$ cat src/rtl/mmm_nlp_pkg.sv
// Shared definitions for the Montgomery multiplication sequencer.
package mmm_nlp_pkg;

    localparam int IDW_DEF     = 90;   // operand / result width, R = 2^IDW
    localparam int ODW_DEF     = 181;  // multiplier product width
    localparam int MUL_LAT_DEF = 4;    // multiplier pipeline latency in cycles
    localparam int RED_SHIFT   = 90;   // right shift applied to T + m*N

    typedef enum logic [2:0] {
        ST_IDLE  = 3'd0,
        ST_MUL_T = 3'd1,
        ST_MUL_M = 3'd2,
        ST_MUL_U = 3'd3,
        ST_RED   = 3'd4,
        ST_DONE  = 3'd5
    } state_e;

endpackage

$ cat src/rtl/mmm_nlp_red.sv
// Final Montgomery reduction step: u = (T + m*N) >> SHIFT, then one
// conditional subtraction of N. Purely combinational; the controller
// registers the result.
module mmm_nlp_red
    import mmm_nlp_pkg::*;
#(
    parameter int IDW   = IDW_DEF,
    parameter int ODW   = ODW_DEF,
    parameter int SHIFT = RED_SHIFT
) (
    input  logic [ODW-1:0] i_t,
    input  logic [ODW-1:0] i_p,
    input  logic [IDW-1:0] i_n,
    output logic [IDW-1:0] o_u
);

    // u needs one bit above IDW because T + m*N < 2*N*R before the shift
    localparam int UW = ODW - SHIFT;

    logic [ODW-1:0] sum_s;
    logic [UW-1:0]  u_s;
    logic [UW-1:0]  n_ext_s;
    logic           ge_s;

    // Add, shift, compare and conditionally subtract the modulus
    always_comb begin
        sum_s   = i_t + i_p;
        u_s     = UW'(sum_s >> SHIFT);
        n_ext_s = UW'(i_n);
        ge_s    = (u_s >= n_ext_s);
        if (ge_s) begin
            o_u = IDW'(u_s - n_ext_s);
        end else begin
            o_u = IDW'(u_s);
        end
    end

endmodule

$ cat src/rtl/mmm_nlp_ctrl.sv
// Sequencer for one Montgomery multiplication u = a*b*R^-1 mod N using a
// shared free-running pipelined multiplier: T = a*b, m = T*N' mod R,
// P = m*N, then u = (T + P) >> IDW with one conditional subtract.
module mmm_nlp_ctrl
    import mmm_nlp_pkg::*;
#(
    parameter int IDW     = IDW_DEF,
    parameter int ODW     = ODW_DEF,
    parameter int MUL_LAT = MUL_LAT_DEF
) (
    input  logic           i_clk,
    input  logic           i_rstn,
    input  logic           i_valid,
    output logic           o_ready,
    input  logic [IDW-1:0] i_a,
    input  logic [IDW-1:0] i_b,
    input  logic [IDW-1:0] i_n,
    input  logic [IDW-1:0] i_nprime,
    output logic           o_valid,
    input  logic           i_ready,
    output logic [IDW-1:0] o_res,
    output logic [IDW-1:0] o_mul_a,
    output logic [IDW-1:0] o_mul_b,
    input  logic [ODW-1:0] i_mul_res
);

    localparam int             CNT_W    = $clog2(MUL_LAT + 1);
    localparam logic [CNT_W-1:0] CNT_LAST = CNT_W'(MUL_LAT);
    localparam logic [CNT_W-1:0] CNT_ONE  = CNT_W'(1);
    localparam logic [CNT_W-1:0] CNT_ZERO = CNT_W'(0);

    state_e           state_q, state_d;
    logic [CNT_W-1:0] cnt_q, cnt_d;
    logic [IDW-1:0]   n_q, n_d;
    logic [IDW-1:0]   np_q, np_d;
    logic [ODW-1:0]   t_q, t_d;
    logic [ODW-1:0]   p_q, p_d;
    logic [IDW-1:0]   res_q, res_d;
    logic [IDW-1:0]   mul_a_q, mul_a_d;
    logic [IDW-1:0]   mul_b_q, mul_b_d;
    logic             ready_q, ready_d;
    logic             valid_q, valid_d;
    logic [IDW-1:0]   red_u_s;

    mmm_nlp_red #(
        .IDW   (IDW),
        .ODW   (ODW),
        .SHIFT (IDW)
    ) u_red (
        .i_t (t_q),
        .i_p (p_q),
        .i_n (n_q),
        .o_u (red_u_s)
    );

    // Next-state, phase counter, product capture and multiplier operand selection
    always_comb begin
        state_d = state_q;
        cnt_d   = cnt_q;
        n_d     = n_q;
        np_d    = np_q;
        t_d     = t_q;
        p_d     = p_q;
        res_d   = res_q;
        mul_a_d = {IDW{1'b0}};
        mul_b_d = {IDW{1'b0}};

        case (state_q)
            ST_IDLE: begin
                if (i_valid) begin
                    n_d     = i_n;
                    np_d    = i_nprime;
                    cnt_d   = CNT_ZERO;
                    mul_a_d = i_a;
                    mul_b_d = i_b;
                    state_d = ST_MUL_T;
                end else begin
                    cnt_d = CNT_ZERO;
                end
            end
            ST_MUL_T: begin
                if (cnt_q == CNT_LAST) begin
                    // product of a*b arrives now; its low half feeds the m phase
                    t_d     = i_mul_res;
                    cnt_d   = CNT_ZERO;
                    mul_a_d = i_mul_res[IDW-1:0];
                    mul_b_d = np_q;
                    state_d = ST_MUL_M;
                end else begin
                    cnt_d   = cnt_q + CNT_ONE;
                    mul_a_d = mul_a_q;
                    mul_b_d = mul_b_q;
                end
            end
            ST_MUL_M: begin
                if (cnt_q == CNT_LAST) begin
                    // m = T*N' mod R is the low half of the product
                    cnt_d   = CNT_ZERO;
                    mul_a_d = i_mul_res[IDW-1:0];
                    mul_b_d = n_q;
                    state_d = ST_MUL_U;
                end else begin
                    cnt_d   = cnt_q + CNT_ONE;
                    mul_a_d = mul_a_q;
                    mul_b_d = mul_b_q;
                end
            end
            ST_MUL_U: begin
                if (cnt_q == CNT_LAST) begin
                    p_d     = i_mul_res;
                    cnt_d   = CNT_ZERO;
                    state_d = ST_RED;
                end else begin
                    cnt_d   = cnt_q + CNT_ONE;
                    mul_a_d = mul_a_q;
                    mul_b_d = mul_b_q;
                end
            end
            ST_RED: begin
                res_d   = red_u_s;
                state_d = ST_DONE;
            end
            ST_DONE: begin
                if (i_ready) begin
                    state_d = ST_IDLE;
                end else begin
                    state_d = ST_DONE;
                end
            end
            default: begin
                cnt_d   = CNT_ZERO;
                state_d = ST_IDLE;
            end
        endcase

        ready_d = (state_d == ST_IDLE);
        valid_d = (state_d == ST_DONE);
    end

    // State, datapath and registered output flops
    always_ff @(posedge i_clk or negedge i_rstn) begin
        if (!i_rstn) begin
            state_q <= ST_IDLE;
            cnt_q   <= CNT_ZERO;
            n_q     <= {IDW{1'b0}};
            np_q    <= {IDW{1'b0}};
            t_q     <= {ODW{1'b0}};
            p_q     <= {ODW{1'b0}};
            res_q   <= {IDW{1'b0}};
            mul_a_q <= {IDW{1'b0}};
            mul_b_q <= {IDW{1'b0}};
            ready_q <= 1'b1;
            valid_q <= 1'b0;
        end else begin
            state_q <= state_d;
            cnt_q   <= cnt_d;
            n_q     <= n_d;
            np_q    <= np_d;
            t_q     <= t_d;
            p_q     <= p_d;
            res_q   <= res_d;
            mul_a_q <= mul_a_d;
            mul_b_q <= mul_b_d;
            ready_q <= ready_d;
            valid_q <= valid_d;
        end
    end

    assign o_ready = ready_q;
    assign o_valid = valid_q;
    assign o_res   = res_q;
    assign o_mul_a = mul_a_q;
    assign o_mul_b = mul_b_q;

endmodule

$ cat config.mk
export PLATFORM = ihp-sg13g2
export DESIGN_NAME = mmm_nlp_ctrl
export DESIGN_NICKNAME = d
export VERILOG_FILES = /design/src/rtl/mmm_nlp_pkg.sv /design/src/rtl/mmm_nlp_red.sv /design/src/rtl/mmm_nlp_ctrl.sv
export SDC_FILE = /design/constraint.sdc
export NUM_CORES = 2
export LEC_CHECK = 0
export BUFFER_PORTS_ARGS = -buffer_cell sg13g2_buf_2
export CELL_PAD_IN_SITES_DETAIL_PLACEMENT = 0
export CELL_PAD_IN_SITES_GLOBAL_PLACEMENT = 2
export CORE_ASPECT_RATIO = 1.4
export CORE_UTILIZATION = 42
export CTS_CLUSTER_DIAMETER = 80
export DETAILED_ROUTE_END_ITERATION = 8
export GPL_ROUTABILITY_DRIVEN = 0
export PLACE_DENSITY_LB_ADDON = 0.1
export SLEW_MARGIN = 20
export SYNTH_ARGS = -nofsm -noshare
export SYNTH_HDL_FRONTEND = slang
export SYNTH_HIERARCHICAL = 1
export SYNTH_SLANG_ARGS = --single-unit
$ cat constraint.sdc
create_clock -name i_clk -period 8.5 [get_ports i_clk]
set_clock_uncertainty 0.05 [all_clocks]
set_input_delay 1.7 -clock i_clk [delete_from_list [all_inputs] [get_ports i_clk]]
set_output_delay 1.7 -clock i_clk [all_outputs]
set_load 0.03 [all_outputs]
==> results.md <==
• buf_16 — CTS root buffer
• 3 — worst path bufs/invs
• finished with violations — run status
• 10 — initial antenna violation count
• 105000 µm² — standard cell area after detailed placement
• 0 — final setup violating endpoints
• 7797 — net count of the finished layout
• 450 ps — max incr delay on CP
• compound AO/OA/AOI/OAI gates — largest delay contributor family on the critical path
• 35 — Critical Path Stages
• 0.207 — GR Metal3 Demand/Resource
• 816 — number of buffers added on ports
• 14700 — fill cell count
• 417000 µm — global-route wire length before repair
• 0 — number of hold buffers added after CTS
• 2 — hold depth
• dfrbpq_1 — most frequently used cell type in the post-synthesis netlist
• 282000 µm² — Die Outline Area
• 20 ps — clock slew seen by the registers of the worst setup and hold paths
• 817 — Boundary Pins
• 6.86 — vias per inst
• 0 ps — setup TNS after final layout
• 0.458 — Finished Core Util
• 0.148 — fraction of layout instances using a drive strength above 1
• false — unrepaired setup endpoints after global routing
• o21ai_1 — crit path max-delay cell type
• dfrbpq_1 (820), mux2_1 (634), o21ai_1 (521) — Commonest cells post-synth
• 154 — num rows
• 0.356 — worst relative slew slack
• 7183 — post-synth net total
• 820 — register bit count reported by yosys
• 0.320 — global routing usage on Metal2
• 17 — maximum number of pins on one net before global-route repair
• 103000 µm² — post-synth design cell area
• 15.6 µm² — mean area per synthesized cell
• 622 µm — y dimension of the die
• 0 — count of pins over their slew limit
• 7920 ps — Arr. time, crit path
• 0.389 — register area share after synthesis
• dfrbpq_1 — most instantiated flip-flop cell in the synthesis netlist
• 8.08% — area delta synth->final
• 296000 µm — total routed wirelength
• 0.00836 — GR Metal4 Demand/Resource
• 0 — final antenna-violating net count
• max-fanout violations — violations in the final reports
• 5 — total iterations of the first detailed-routing run
• 3278 — First DRT Iteration DRCs
• 0 — max-cap violations
• 454 µm — Die Wd
• dfrbpq_1 — largest area contributor in the netlist
• 112000 µm² — final non-filler cell area
• done — TritonCTS clock tree
• 0 — endpoints failing hold
• Metal2 — layer carrying the most global-route usage
• 250000 µm — detailed placer's ending HPWL
• 0 — count of inserted tapcells
• flop to flop — Min-Delay Path Class
• 0.131 — combined global-route utilization of all metal layers
• flop — startpoint kind of the worst setup timing path
• flop to flop — classification of the worst setup path
• 0.907 — share of the cycle needed by the critical path after routing
• 38 — number of distinct library cells after synthesis
• 4 — H-tree levels
• 0 — overflow left after global routing
• 8710 ps — required time reported for the critical path endpoint
• 40.7 µm — final routed wire length divided by cell count
• 4 — synthesis warning total
• 390 ps — insertion delay of the later-clocked pin in the worst-skew pair
• 8 — critical path fanouts, max
• flop — critical path endpoint category
• 49900 — number of vias in the routed layout
• 0.389 — area fraction of the dominant cell type after synthesis
• 0.130 GHz — top achievable clock speed
• o21ai_1 — cell repeated most along the worst path
• 0 — final routed DRC violation total
• dfrbpq_1 (39%), mux2_1 (11%), xnor2_1 (4.7%), o21ai_1 (4.6%), a21oi_1 (4.0%) — Area contributors post-synth
• 127 — clock buffer count from CTS
• 6638 — synthesized instance count
• 820 — clk sink count
• 0.424 — effective utilization at floorplan
• 49500 — via count of the first global-routing pass
• 1610 ps — transition time at the pin with the least slew margin
• 7710 ps — clock period minus worst slack
• 1 — number of max-fanout violations in the final report
• 35 — Worst Reg-to-Reg Cells
• 244000 µm² — core footprint
• 3 — clock buffer depth
[through the flow]
| stage | worst slack [ps] | hold WS [ps] | instances |
|---|---|---|---|
| 3_3_place_gp | 357 | 220 | 7120 |
| 4_1_cts | 291 | 233 | 7269 |
| 2_1_floorplan | 3710 | 247 | 6638 |
| 3_5_place_dp | 300 | 227 | 7120 |
| 5_1_grt | 113 | 241 | 7273 |
| 6_report | 788 | 229 | 7273 |
[kinds of logic after synthesis]
family | Yosys count | synth area share
AND/OR/NAND/NOR | 1950 | 0.169
AO/OA/AOI/OAI | 1582 | 0.156
buffers and inverters | 1144 | 0.103
flip-flops | 820 | 0.389
multiplexers | 634 | 0.111
XOR/XNOR | 508 | 0.0714
[metal layers]
metal	wire, µm	up-vias	part of all wire
Metal5	179	-	0.00061
Metal1	-	24600	-
Metal2	151000	23900	0.51
Metal4	14400	19	0.049
Metal3	130000	1407	0.44
[worst reg2reg max path, delay by kind of cell, from the launching register on]
family | cells | stage delay (ps)
compound gates | 16 | 3290
xor+xnor | 3 | 700
buf+inv | 3 | 600
flops | 1 | 270
mux | 1 | 130
simple gates | 12 | 2560
[registers in the layout (all words and copies together) (netlist names)]
register	cells
n_q	90
state_q	3
o_mul_a	90
t_q	181
o_mul_b	90
np_q	90
o_res	90
p_q	181
o_ready	1
cnt_q	3
o_valid	1
[layout make-up]
type | count | area, µm² | share of cell area
multi-input combinational | 4674 | 52500 | 0.470
timing repair buffer | 1306 | 11000 | 0.0985
clock buffer | 137 | 6170 | 0.0553
antenna | 1 | 5.44 | 0.0000488
sequential | 820 | 40200 | 0.360
inverter | 323 | 1760 | 0.0158
clock inverter | 12 | 79.8 | 0.000715
[layout by cell type (no fill, tap or decap), types with 153 or more instances in the layout]
cell	count
xor2_1	172
nor2_1	395
or2_1	153
nand3_1	171
dfrbpq_1	820
a22oi_1	329
inv_1	329
o21ai_1	521
mux2_1	634
buf_1	481
buf_2	822
xnor2_1	336
a21oi_1	461
nand2_1	411
[final timing paths]
kind	slack [ps]	start	endpoint
max in group asynchronous	4940	i_rstn	o_mul_b[46]
max	790	p_q[87]	o_res[44]
min reg2reg	230	o_mul_a[69]	o_mul_a[69]
max reg2reg	790	p_q[87]	o_res[44]
min in group asynchronous	1790	i_rstn	o_mul_a[42]
min	230	o_mul_a[69]	o_mul_a[69]
[repair_timing]
action                                  CTS  global route
setup buffers                             0             3
endpoints found under the hold margin     0             0
endpoints found under the setup margin    0            88
resized for setup                         0             1
Power is left out: the tool's default activity adds up to more than one toggle a clock period on the data nets, which glitch-free logic cannot reach.
